--- src/rtl/slice_fb_writer.sv ---
// slice_fb_writer: writes front-end pixels into a two-bank ping-pong slice RAM and hands finished banks to the LED driver.
// Latency: pixel_valid -> ram_we/ram_waddr/ram_wdata 1 cycle; EOS rising edge -> slice_ready/bank_full 1 cycle.
// Backpressure: none; while the other bank is still owned by the driver, whole slices are dropped (SLICE_FB_WRITER_STATS_EN builds drop_cnt).
module slice_fb_writer #(
   parameter int BANKS_LOG2   = 1,
   parameter int SLICE_PIXELS = 1920
) (
   input  logic                                       clk,
   input  logic                                       nrst,
   input  logic [23:0]                                pixel_data,
   input  logic                                       pixel_valid,
   input  logic [2:0]                                 pixel_col,
   input  logic [3:0]                                 pixel_line,
   input  logic [2:0]                                 block_col,
   input  logic [1:0]                                 block_line,
   input  logic                                       EOS,
   input  logic [6:0]                                 wslice_cnt,
   output logic                                       ram_we,
   output logic [BANKS_LOG2+$clog2(SLICE_PIXELS)-1:0] ram_waddr,
   output logic [23:0]                                ram_wdata,
   input  logic                                       release_valid,
   input  logic                                       release_bank,
   output logic                                       slice_ready,
   output logic                                       ready_bank,
   output logic [6:0]                                 ready_slice,
   output logic [1:0]                                 bank_full,
   output logic                                       overflow,
   output logic [7:0]                                 drop_cnt
);

   typedef enum logic {WRITE, DROP} state_t;

   state_t      state;
   state_t      state_nxt;
   logic        wr_bank;
   logic        wr_bank_nxt;
   logic        eos_r;
   logic        eos_edge;
   logic        other_free;
   logic        write_en;
   logic [1:0]  rel_mask;
   logic [1:0]  set_mask;
   logic [1:0]  full_rel;
   logic [3:0]  blk_idx;
   logic [10:0] offset;

   // µblock index 0..14; the in-block line/column fill the low 7 bits, so no multiplier by 128 is needed
   assign blk_idx = ({2'b00, block_line} * 4'd5) + {1'b0, block_col};
   assign offset  = {blk_idx, pixel_line, pixel_col};

   // A level held on EOS counts only once
   assign eos_edge = EOS & ~eos_r;

   // Same-cycle release is applied before the switch test
   assign rel_mask   = release_valid ? (2'b01 << release_bank) : 2'b00;
   assign full_rel   = bank_full & ~rel_mask;
   assign other_free = ~full_rel[~wr_bank];

   // Only a slice that was being written claims its bank; a dropped partial slice claims nothing
   assign set_mask = (eos_edge && state == WRITE) ? (2'b01 << wr_bank) : 2'b00;

   // Both WRITE and DROP switch to the other bank on an EOS edge when it is free, otherwise drop
   assign state_nxt   = eos_edge ? (other_free ? WRITE : DROP) : state;
   assign wr_bank_nxt = wr_bank ^ (eos_edge & other_free);

   // A pixel coinciding with the EOS edge belongs to the new slice
   assign write_en = pixel_valid & (state_nxt == WRITE);

   // Bank ownership FSM with registered RAM write port and ready handshake
   always_ff @(posedge clk or negedge nrst) begin
      if (!nrst) begin
         state       <= WRITE;
         wr_bank     <= 1'b0;
         eos_r       <= 1'b0;
         bank_full   <= 2'b00;
         ram_we      <= 1'b0;
         ram_waddr   <= '0;
         ram_wdata   <= 24'd0;
         slice_ready <= 1'b0;
         ready_bank  <= 1'b0;
         ready_slice <= 7'd0;
         overflow    <= 1'b0;
      end else begin
         eos_r       <= EOS;
         state       <= state_nxt;
         wr_bank     <= wr_bank_nxt;
         bank_full   <= full_rel | set_mask;
         ram_we      <= write_en;
         slice_ready <= 1'b0;
         if (write_en) begin
            ram_waddr <= {wr_bank_nxt, offset};
            ram_wdata <= pixel_data;
         end
         case (state)
            WRITE: begin
               if (eos_edge) begin
                  slice_ready <= 1'b1;
                  ready_bank  <= wr_bank;
                  ready_slice <= wslice_cnt - 7'd1;
               end
            end
            DROP: begin
               if (eos_edge) begin
                  overflow <= 1'b1;
               end
            end
            default: ;
         endcase
      end
   end

`ifdef SLICE_FB_WRITER_STATS_EN
   // Saturating count of EOS edges seen while dropping
   always_ff @(posedge clk or negedge nrst) begin
      if (!nrst) begin
         drop_cnt <= 8'd0;
      end else if (eos_edge && state == DROP && drop_cnt != 8'hFF) begin
         drop_cnt <= drop_cnt + 8'd1;
      end
   end
`else
   assign drop_cnt = 8'd0;
`endif

endmodule

--- config.mk ---
export PLATFORM = asap7
export DESIGN_NAME = slice_fb_writer
export DESIGN_NICKNAME = d
export VERILOG_FILES = /design/src/rtl/slice_fb_writer.sv
export SDC_FILE = /design/constraint.sdc
export NUM_CORES = 1
export LEC_CHECK = 0
export BUFFER_PORTS_ARGS = -buffer_cell BUFx4_ASAP7_75t_R
export CORE_MARGIN = 2
export CORE_UTILIZATION = 25
export CORNER = BC
export CTS_BUF_LIST = BUFx16f_ASAP7_75t_R
export DETAILED_ROUTE_END_ITERATION = 10
export GPL_TIMING_DRIVEN = 0
export PLACE_DENSITY = 0.48
export SETUP_SLACK_MARGIN = 30.0
export SYNTH_ARGS = -nofsm -noshare
export SYNTH_HDL_FRONTEND = slang
export SYNTH_SLANG_ARGS = --single-unit
--- constraint.sdc ---
# times in ps, capacitances in fF
create_clock -name clk -period 410 [get_ports clk]
set_input_delay 61.5 -clock clk [delete_from_list [all_inputs] [get_ports clk]]
set_output_delay 61.5 -clock clk [all_outputs]
set_load 0.5 [all_outputs]
# After elaboration in Yosys (flattened, before gate mapping)
# Index checks and enable logic that the tools add are counted.
[op_classes]
reduce_logical = 3
mul = 1
magnitude_cmp = 1
n_addsub = 2
n_shift = 2
bitwise_logic = 12
mux = 8
[ops]
columns = ["operator", "count"]
rows = [
  ["7-bit by 1-bit subtractor with 7-bit output, second input constant", 1],
  ["1-bit 2-to-1 mux", 6],
  ["1-bit inverter", 5],
  ["4-bit by 3-bit adder with 4-bit output", 1],
  ["2-bit by 3-bit multiplier with 4-bit output, second input constant", 1],
  ["2-bit 2-to-1 mux", 2],
  ["2-bit AND reduction", 2],
  ["1-bit by 1-bit left shift with 2-bit output, first input constant", 2],
  ["1-bit bitwise AND", 3],
  ["2-bit bitwise AND", 1],
  ["1-bit by 2-bit less-than comparator with 1-bit output, second input constant", 1],
  ["2-bit inverter", 1],
  ["2-bit OR", 1],
  ["1-bit logical AND", 1],
  ["1-bit bitwise XOR", 1],
]
[totals]
out_inout_bits = 57
reg_bits = 52

# Depth between registers and ports, before layout
# Gate-level depths: netlist of run 1.
[depth]
ltp_word = 10
ltp_mapped = 7

# Worst setup path before layout of run 1
# Ideal clock, no wire load.
[synth_path]
kind = "input -> register"
startpoint = "in EOS"
endpoint = "reg ram_wdata[10]"
setup_ps = 14.6
path_buffers = 1
stages = 6
t_arrival_ps = 206.9
path_slack_ps = 188.5
cell_sequence = "AND2x2 -> AND3x2 -> AOI221x1 -> INVx3 -> BUFx3 -> AO21x2"
[synth_between]
elab_chain_cells = 4
[synth_rtl]
columns = ["item", "line_no", "text"]
rows = [
  ["from (decl)", "16", "input logic EOS,"],
  ["1-bit bitwise AND", "52", "assign eos_edge = EOS & ~eos_r;"],
  ["1-bit 2-to-1 mux", "63", "assign state_nxt = eos_edge ? (other_free ? WRITE : DROP) : state;"],
  ["1-bit inverter", "67", "assign write_en = pixel_valid & (state_nxt == WRITE);"],
  ["1-bit bitwise AND", "67", ""],
  ["to (signal assigned)", "92", "ram_wdata <= pixel_data;"],
  ["to (decl)", "20", "output logic [23:0] ram_wdata,"],
]
# Every way passes these cells.
# A chain may end at the register's enable or synchronous reset.

# Worst setup path after layout of run 1
[layout_path]
startpoint = "reg wr_bank"
endpoint = "reg ram_wdata[18]"
[layout_between]
elab_chain_cells = 6
[layout_rtl]
columns = ["item", "line_no", "text"]
rows = [
  ["from (decl)", "35", "logic wr_bank;"],
  ["from (signal assigned)", "86", "wr_bank <= wr_bank_nxt;"],
  ["1-bit 2-to-1 mux (implied by the code) (2 in series)", "57", "assign other_free = ~full_rel[~wr_bank];"],
  ["1-bit 2-to-1 mux (2 in series)", "63", ""],
  ["1-bit inverter", "67", ""],
  ["1-bit bitwise AND", "67", ""],
]
# Every way passes these cells. The select of a mux whose other input is x is not followed.

==> flow_summary.json, run 1 <==
{
  "synth.distinct_cells": 26,
  "via_per_inst": 5.117,
  "async_flop_share_pct": 100.0,
  "finalNonFillerCells": 494,
  "die_h_um": 15.97,
  "clockBufferDepth": 2,
  "core_area_um2": 137.9,
  "fin_skew_ps": 1.755,
  "n_fill_cell": 713,
  "min_from": "EOS",
  "crit_type": "flop to flop",
  "drt-total-wl_um": 872,
  "yosysTopAreaCellShare_pct": 55.05,
  "die_w_um": 15.97,
  "overflow": 0,
  "final_nets": 458,
  "reg2reg_slack_ps": 179,
  "maxCapViolations": 0,
  "syn_to_final_growth_pct": 46.50,
  "p_leak_nw": 27.44,
  "place.gp.congestion": 0.5283,
  "cts_sinks": 52,
  "ys.flop_type": "DFFASRHQNx1",
  "worstPathArrival_ps": 249,
  "initial_utilization_pct": 25.96,
  "num_rows": 43,
  "placedCellCount": 487,
  "post_cts.repair.setup_buffers": 0,
  "synth_area_um2": 35.81,
  "required_ps": 428,
  "outcome": "finished clean",
  "syn_inst": 246,
  "cp-start-kind": "flop",
  "dpl_cell_area_um2": 50.75,
  "pin_count": 106,
  "fin_crit_ps": 231.2,
  "grt_setup_unrepaired": "false",
  "ys_warn_count": 1,
  "wl_m2_um": 350,
  "clk_pin_slew_worst_paths_ps": 9,
  "numCtsBuffers": 5,
  "end_kind": "flop",
  "power_density_mw_per_mm2": 19530,
  "synthTopCellsByArea": "DFFASRHQNx1, AND2x2, AO21x2, INVx1, OA21x2",
  "avgSynthCellArea_um2": 0.1456,
  "final_hold_viol_count": 0,
  "drt_pass1_iterations": 4,
  "ir_drop_mv": 4.861,
  "clock.fmax_ghz": 4.326,
  "setup-tns-final_ps": 0,
  "cts_hold_buf": 0,
  "ant_nets": 0,
  "yosysTopAreaCell": "DFFASRHQNx1",
  "htreeDepth": 2,
  "cts_tree": "built",
  "track_usage_pct": 4.285,
  "rr_startpoint": "wr_bank$_DFF_PN0_",
  "grt_max_degree": 53,
  "antenna_cells": 0,
  "seq_area_frac_synth_pct": 55.05,
  "cts-resized-gates": 0,
  "utilization_pct": 38.03,
  "hold_class": "input port to flop",
  "synth-seq-cells": 52,
  "crit_path_max_fanout": 10,
  "wl_per_cell_um": 1.765,
  "slew_headroom_pct": 64.87,
  "drc": 0,
  "initialDrtViolationCount": 70,
  "grt_pass1_vias": 2502,
  "hpwlAfterDp_um": 698,
  "route.vias.total": 2528,
  "grt_pass1_wl_um": 1391,
  "wl_m4_um": 110,
  "m3_length_um": 345,
  "dieArea_um2": 255.0,
  "crit_start": "wr_bank$_DFF_PN0_",
  "insertion_delay_ps": 32,
  "cts_root_buf": "BUFx16f",
  "period_share_pct": 56.38,
  "drive_gt1_share_pct": 50.74,
  "io_buffer_count": 97,
  "slew_violations": 0,
  "finalSetupViolations": 0,
  "design_area_um2": 52.46,
  "tightest_slew_ps": 112.4
}
[synth_stat cells (5+ instances only)]
| library cell | instances |
|---|---|
| OR2x2 | 8 |
| NAND2x1 | 7 |
| INVx1 | 53 |
| DFFASRHQNx1 | 52 |
| AOI21x1 | 5 |
| OA21x2 | 9 |
| BUFx2 | 9 |
| AND3x1 | 5 |
| AO21x1 | 9 |
| AND2x2 | 35 |
| AO21x2 | 27 |
[sequential cells by signal (all words and copies together) (netlist names), 2 cells and up]
name / count
ready_slice: 7
ram_waddr: 12
ram_wdata: 24
bank_full: 2
[layout by cell type, fill, tap and decap left out, types with 3 or more instances in the layout]
cell type and n:
INVx1 54, OAI21x1 4, TIEHIx1 52, AO21x1 9, AND3x1 5, TIELOx1 8
OA21x2 9, OR2x2 8, XNOR2x2 4, NAND2x1 7, AND2x2 35, BUFx4 97
AOI21x1 5, BUFx16f 5, DFFASRHQNx1 52, XOR2x2 3, BUFx3 4, AO21x2 27
BUFx2 9
[where the power goes]
| part | switching (W) | internal (W) | total, W |
|---|---|---|---|
| registers | 0.0000361 | 0.000320 | 0.000356 |
| logic | 0.000172 | 0.000314 | 0.000486 |
| clock network | 0.0000698 | 0.000112 | 0.000182 |
[worst max-delay path: stages, from the launching register on]
cell,delay (ps)
DFFASRHQNx1,52
INVx1,20
AND3x1,22
AOI221x1,44
INVx3,29
BUFx3,25
AO21x2,19
[cell type report]
class	count	area (um^2)	area share, %
plain buffers	15	1.268	2.418
clock buffers	5	1.604	3.057
repair buffers	97	9.900	18.87
flip-flops and latches	52	19.71	37.58
multi-input cells	123	12.35	23.54
inverters	54	2.391	4.558
well taps	86	2.508	4.780
clock inverters	2	0.1021	0.1946
tie cells	60	2.624	5.003
[metal layers]
layer / GRT usage [%] / share of wire [%] / vias up
M7: 0 / 0 / -
M2: 8.961 / 40 / 1328
M6: 0 / 0 / 0
M1: - / - / 993
M4: 3.364 / 13 / 63
M5: 2.086 / 7.5 / 0
M3: 6.981 / 40 / 144
[path summary, 6_finish.rpt]
path                                               to  cells past startpoint
max                         ram_wdata[18]$_DFFE_PN0P_                      6
min                                   eos_r$_DFF_PN0_                      1
max reg2reg                 ram_wdata[18]$_DFFE_PN0P_                      6
min reg2reg                      overflow$_DFFE_PN0P_                      1
max in group asynchronous    ram_waddr[3]$_DFFE_PN0P_                      1
min in group asynchronous  ready_slice[3]$_DFFE_PN0P_                      1
[per-stage QoR]
step | hold slack, ps | total power (W) | worst slack (ps)
final | 34.64 | 0.001025 | 178.8
after floorplan | 35.93 | 0.0006437 | 188.5
after global routing | 32.68 | 0.001071 | 164.0
after global placement | 37.45 | 0.0008544 | 144.1
after CTS | 33.21 | 0.001042 | 174.0
after detailed placement | 38.14 | 0.0008561 | 144.0
[cells by family (layout without fill, tap and decap cells)]
family | count (synthesis) | count (layout) | synth area share (%)
AOI/OAI and AO/OA | 55 | 55 | 15.96
xor gates and xnor gates | 7 | 7 | 3.135
adders and majority gates | 2 | 2 | 0.9365
buffers and inverters | 69 | 173 | 10.22
DFF | 52 | 52 | 55.05
other | 2 | 60 | 0.2443
and+or+nand+nor | 59 | 59 | 14.45
Note: power is estimated with default switching activity, not from simulation.
==> run 2, diff against run 1 <==
- PLACE_DENSITY: 0.48 -> 0.5
- clock period: 410 -> 195 ps (I/O delays scaled with it)
==> run 2 against run 1 <==
  * Die area is the same
  * Clock-buffer cell count did not move
  * Critical endpoint is now ram_wdata[7]$_DFFE_PN0P_
  * Fmax grew 26%
  * Global-route usage about the same
==> flow_summary.json, run 2 (synthesis results as in run 1) <==
{
  "outcome": "finished clean",
  "slew_headroom_pct": 64.66,
  "track_usage_pct": 4.262,
  "numCtsBuffers": 5,
  "grt_pass1_wl_um": 1382,
  "cts_tree": "built",
  "htreeDepth": 2,
  "cts_root_buf": "BUFx16f",
  "r2r-end": "ram_wdata[7]$_DFFE_PN0P_",
  "largest_reg_flops": 24,
  "end_kind": "flop",
  "dieArea_um2": 255.0,
  "drc": 0,
  "clock.fmax_ghz": 5.468,
  "route.vias.total": 2583,
  "crit_path_max_fanout": 10,
  "grt_max_degree": 53,
  "multi_input_area_um2": 12.64,
  "die_w_um": 15.97,
  "cp-start-kind": "flop",
  "seq_area_um2": 19.71,
  "antenna_cells": 0,
  "grt_setup_unrepaired": "true",
  "finalSetupViolations": 0,
  "drt-total-wl_um": 888,
  "max_stage_delay_ps": 42,
  "slew_violations": 0,
  "m3_length_um": 353,
  "initialDrtViolationCount": 50,
  "min_path_cells": 1,
  "critPathSlowestCell": "DFFASRHQNx1",
  "power_density_mw_per_mm2": 41380,
  "insertion_delay_ps": 32,
  "final_hold_viol_count": 0,
  "drt_pass1_iterations": 3,
  "clockBufferDepth": 2,
  "reg2reg_slack_ps": 12,
  "place.gp.congestion": 0.5200,
  "maxCapViolations": 0,
  "hold_class": "input port to flop",
  "whs_ps": 2.650,
  "final_nets": 467,
  "min_to": "eos_r$_DFF_PN0_",
  "wl_m2_um": 358,
  "reg2regPathDepth": 7,
  "p_leak_nw": 29.22,
  "via_per_inst": 5.135,
  "period_share_pct": 93.78,
  "wl_per_cell_um": 1.765,
  "final_common_cell": "BUFx4",
  "ir_drop_mv": 10.86,
  "worstPathArrival_ps": 201,
  "drive_gt1_share_pct": 52.52,
  "core_area_um2": 137.9,
  "tightest_slew_ps": 113.1,
  "num_rows": 43,
  "initial_utilization_pct": 25.96,
  "clk_pin_slew_worst_paths_ps": 9,
  "die_h_um": 15.97,
  "mostFrequentLayoutCells": "BUFx4, INVx1, DFFASRHQNx1, TIEHIx1, AND2x2",
  "pin_count": 106,
  "wl_m4_um": 110,
  "fin_crit_ps": 182.9,
  "hpwlAfterDp_um": 692.2,
  "required_ps": 213,
  "top_register": "ram_wdata",
  "overflow": 0,
  "fin_skew_ps": 2.021,
  "io_buffer_count": 97,
  "n_fill_cell": 691,
  "setup-tns-final_ps": 0,
  "grt_pass1_vias": 2504,
  "cts_sinks": 52,
  "ant_nets": 0,
  "min_from": "EOS",
  "path_cells": "AO21x2 -> AND3x4 -> AOI221x1 -> BUFx6f -> BUFx6f -> AND2x2 -> AO21x2",
  "syn_to_final_growth_pct": 51.02,
  "crit_type": "flop to flop",
  "reg_top3": "ram_wdata (24), ram_waddr (12), ready_slice (7)",
  "rr_startpoint": "bank_full[1]$_DFF_PN0_"
}
==> run 2: changes by cell type in the layout (fill, tap and decap cells not counted), sizes merged <==
cell  change
BUF       +9
==> run 2: final cells by class <==
class	count	area share, %
tie cells	60	4.853
inverters	54	4.530
plain buffers	15	2.966
flip-flops and latches	52	36.45
clock buffers	5	2.966
well taps	86	4.637
clock inverters	2	0.1887
repair buffers	106	20.03
multi-input cells	123	23.38
==> run 2: repair_timing <==
| action | in CTS | in global routing |
|---|---|---|
| hold buffers | 0 | 0 |
| resized for setup | 15 | 3 |
| hold endpoints to repair | 0 | 0 |
| pin swaps | 3 | 1 |
| setup buffers | 8 | 0 |
| endpoints found under the setup margin | 44 | 44 |
| gates cloned | 1 | 0 |
==> run 2: worst max-delay path by stage <==
stage | from | to | slack (ps) | cells after the start
after global routing | eos_r$_DFF_PN0_ | ram_wdata[17]$_DFFE_PN0P_ | 7 | 7
after global placement | EOS | ram_waddr[7]$_DFFE_PN0P_ | -35 | 7
after CTS | eos_r$_DFF_PN0_ | ram_wdata[17]$_DFFE_PN0P_ | 13 | 7
after detailed placement | EOS | ram_waddr[9]$_DFFE_PN0P_ | -36 | 7
final | bank_full[1]$_DFF_PN0_ | ram_wdata[7]$_DFFE_PN0P_ | 12 | 7
after floorplan | eos_r$_DFF_PN0_ | ram_waddr[10]$_DFFE_PN0P_ | -3 | 6
==> run 2: layer usage <==
metal / up-vias / track usage [%]
M1: 1011 / -
M2: 1372 / 8.775
M3: 135 / 7.085
M4: 63 / 3.304
M5: 2 / 2.086
M6: 0 / 0
M7: - / 0
==> run 2: worst max-delay path, delay by kind of cell (launching register included) <==
family	cells	cell delay (ps)
buf+inv	2	35
flops	1	42
compound gates	3	48
simple gates	2	37
==> run 2: report_power, final <==
group	leakage, nW	switching, W	internal (W)	total (W)
combinational	21.5	0.000382	0.000720	0.00110
sequential	6.08	0.0000771	0.000673	0.000750
clock	1.68	0.000149	0.000236	0.000386
==> run 2: stage by stage <==
step	utilization, %	power, W	instances	setup WS, ps	instance area, um^2
final	39.21	0.002238	503	12.13	54.08
after global routing	39.21	0.002331	503	7.310	54.08
after CTS	39.11	0.002267	503	13.00	53.95
after detailed placement	36.99	0.001814	487	-35.73	51.02
after global placement	36.99	0.001810	487	-34.88	51.02
after floorplan	-	0.001367	304	-2.938	38.61
==> run 3, diff against run 2 <==
- SETUP_SLACK_MARGIN: 30.0 -> default
==> run 3 against run 2 <==
  * Setup slack lost 7.0 ps
  * Sequential power barely moved
  * Final cell count rose by 0.20%
  * Sequential share of layout area is essentially flat
  * Design area rose by 0.13%
  * Core utilization up 0.053 points
  * Combinational power is essentially flat
  * Global-route usage is 0.069 points higher
  * Non-clock buffer count is the same
  * Critical path type unchanged
  * Critical endpoint unchanged
  * Largest cell class unchanged
==> flow_summary.json, run 3 (synthesis results as in run 1) <==
{
  "grt_setup_unrepaired": "true",
  "drt-total-wl_um": 891,
  "core_area_um2": 137.9,
  "switchingPower_w": 0.0006169,
  "place.gp.congestion": 0.5253,
  "cp-start-kind": "flop",
  "ant_nets": 0,
  "worstPathArrival_ps": 208,
  "grt_max_degree": 53,
  "outcome": "finished clean",
  "clk_pin_slew_worst_paths_ps": 11,
  "wl_m2_um": 336,
  "cts_tree": "built",
  "crit_type": "flop to flop",
  "seq_area_um2": 19.71,
  "clock.fmax_ghz": 5.267,
  "route.vias.total": 2569,
  "fin_skew_ps": 3.224,
  "crit_path_max_fanout": 10,
  "power.internal_w": 0.001633,
  "cts_root_buf": "BUFx16f",
  "drt_pass1_iterations": 2,
  "numCtsBuffers": 5,
  "num_rows": 43,
  "final_nets": 467,
  "hold_class": "input port to async pin",
  "final_hold_viol_count": 0,
  "initial_utilization_pct": 25.96,
  "overflow": 0,
  "multi_input_area_um2": 12.52,
  "end_kind": "flop",
  "wl_per_cell_um": 1.768,
  "drive_gt1_share_pct": 52.63,
  "ir_drop_mv": 10.22,
  "p_comb_share_pct": 48.9,
  "reg_top3": "ram_wdata (24), ram_waddr (12), ready_slice (7)",
  "syn_to_final_growth_pct": 51.22,
  "slew_headroom_pct": 65.21,
  "pre_cts_ws_ps": -35.07,
  "fin_ws_ps": 5.151,
  "n_fill_cell": 697,
  "antenna_cells": 0,
  "insertion_delay_ps": 34,
  "drc": 0,
  "mostFrequentLayoutCells": "BUFx4, INVx1, DFFASRHQNx1, TIEHIx1, AND2x2",
  "period_share_pct": 97.36,
  "utilization_pct": 39.26,
  "die_h_um": 15.97,
  "hpwlAfterDp_um": 700.3,
  "m3_length_um": 365,
  "required_ps": 213,
  "final_common_cell": "BUFx4",
  "slew_violations": 0,
  "tightest_slew_ps": 111.3,
  "cts_sinks": 52,
  "pin_count": 106,
  "power_density_mw_per_mm2": 41560,
  "p_leak_nw": 29.21,
  "grt_pass1_vias": 2447,
  "die_w_um": 15.97,
  "share_seq_of_total_power_pct": 33.2,
  "grt_pass1_wl_um": 1393,
  "maxCapViolations": 0,
  "io_buffer_count": 97,
  "wl_m4_um": 115,
  "track_usage_pct": 4.331,
  "clockBufferDepth": 2,
  "fin_crit_ps": 189.8,
  "finalSetupViolations": 0,
  "top_register": "ram_wdata",
  "htreeDepth": 2,
  "largest_reg_flops": 24,
  "via_per_inst": 5.097,
  "dieArea_um2": 255.0,
  "switching_share_pct": 27.41,
  "p_clk_share_pct": 17.8,
  "initialDrtViolationCount": 78
}
run 3: cell types whose count changed in the layout (fill, tap and decap cells not counted), sizes merged:
| cell | delta |
|---|---|
| INV | +1 |
run 3: area by class of cell:
| class | instances | area share (%) |
|---|---|---|
| inverter | 54 | 4.577 |
| multi-input combinational | 123 | 23.13 |
| tie | 60 | 4.847 |
| clock inverter | 3 | 0.4039 |
| timing repair buffer | 106 | 19.79 |
| tap | 86 | 4.631 |
| sequential | 52 | 36.40 |
| buffer | 15 | 3.258 |
| clock buffer | 5 | 2.962 |
run 3: critical path, stage by stage, from the launching register on:
cell and delay (ps):
DFFASRHQNx1 42, AO21x2 23, AND3x4 23, AOI221x1 17
BUFx6f 20, BUFx6f 17, AND2x2 16, AO21x2 11
run 3: final timing paths:
kind / end / slack [ps] / startpoint / depth (start not counted)
min reg2reg: overflow$_DFFE_PN0P_ / 37 / overflow$_DFFE_PN0P_ / 1
max: ram_wdata[7]$_DFFE_PN0P_ / 5 / bank_full[1]$_DFF_PN0_ / 7
min: ready_slice[3]$_DFFE_PN0P_ / 10 / nrst / 1
max in group asynchronous: ram_waddr[1]$_DFFE_PN0P_ / 155 / nrst / 1
max reg2reg: ram_wdata[7]$_DFFE_PN0P_ / 5 / bank_full[1]$_DFF_PN0_ / 7
min in group clk: eos_r$_DFF_PN0_ / 13 / EOS / 2
run 3: power groups by stage:
stage | clock network (W) | logic (W) | registers (W)
after floorplan | 0 | 0.000613 | 0.000749
after global placement | 0 | 0.00105 | 0.000758
after detailed placement | 0 | 0.00105 | 0.000758
after CTS | 0.000412 | 0.00106 | 0.000751
after global routing | 0.000427 | 0.00117 | 0.000756
final | 0.000401 | 0.00110 | 0.000748
run 3: layer usage:
metal  GRT usage (%)  vias to the layer above  share of wire [%]
M1                 -                     1012                  -
M7                 0                        -                  0
M6                 0                        0                  0
M4             3.092                       66                 13
M2             8.790                     1345                 38
M3             7.143                      144                 41
M5             2.615                        2                8.3
run 3: through the flow:
| step | cell area, um^2 | power (W) | hold slack, ps | setup TNS, ps | cells |
|---|---|---|---|---|---|
| 6_report | 54.15 | 0.002250 | 9.748 | 0 | 504 |
| 3_3_place_gp | 50.96 | 0.001807 | 36.80 | -1085 | 487 |
| 3_5_place_dp | 50.96 | 0.001810 | 36.88 | -1110 | 487 |
| 2_1_floorplan | 38.55 | 0.001363 | 12.35 | -53.44 | 304 |
| 4_1_cts | 52.93 | 0.002225 | 0.2269 | 0 | 496 |
| 5_1_grt | 54.15 | 0.002353 | 9.974 | -8.151 | 504 |
run 3: timing repair:
action / in CTS / in global routing
endpoints found under the hold margin: 0 / 1
endpoints found under the setup margin: 36 / 34
pin swaps: 0 / 1
hold buffers: 0 / 1
gates resized for setup: 0 / 14
cloned: 0 / 1
setup buffers: 1 / 6
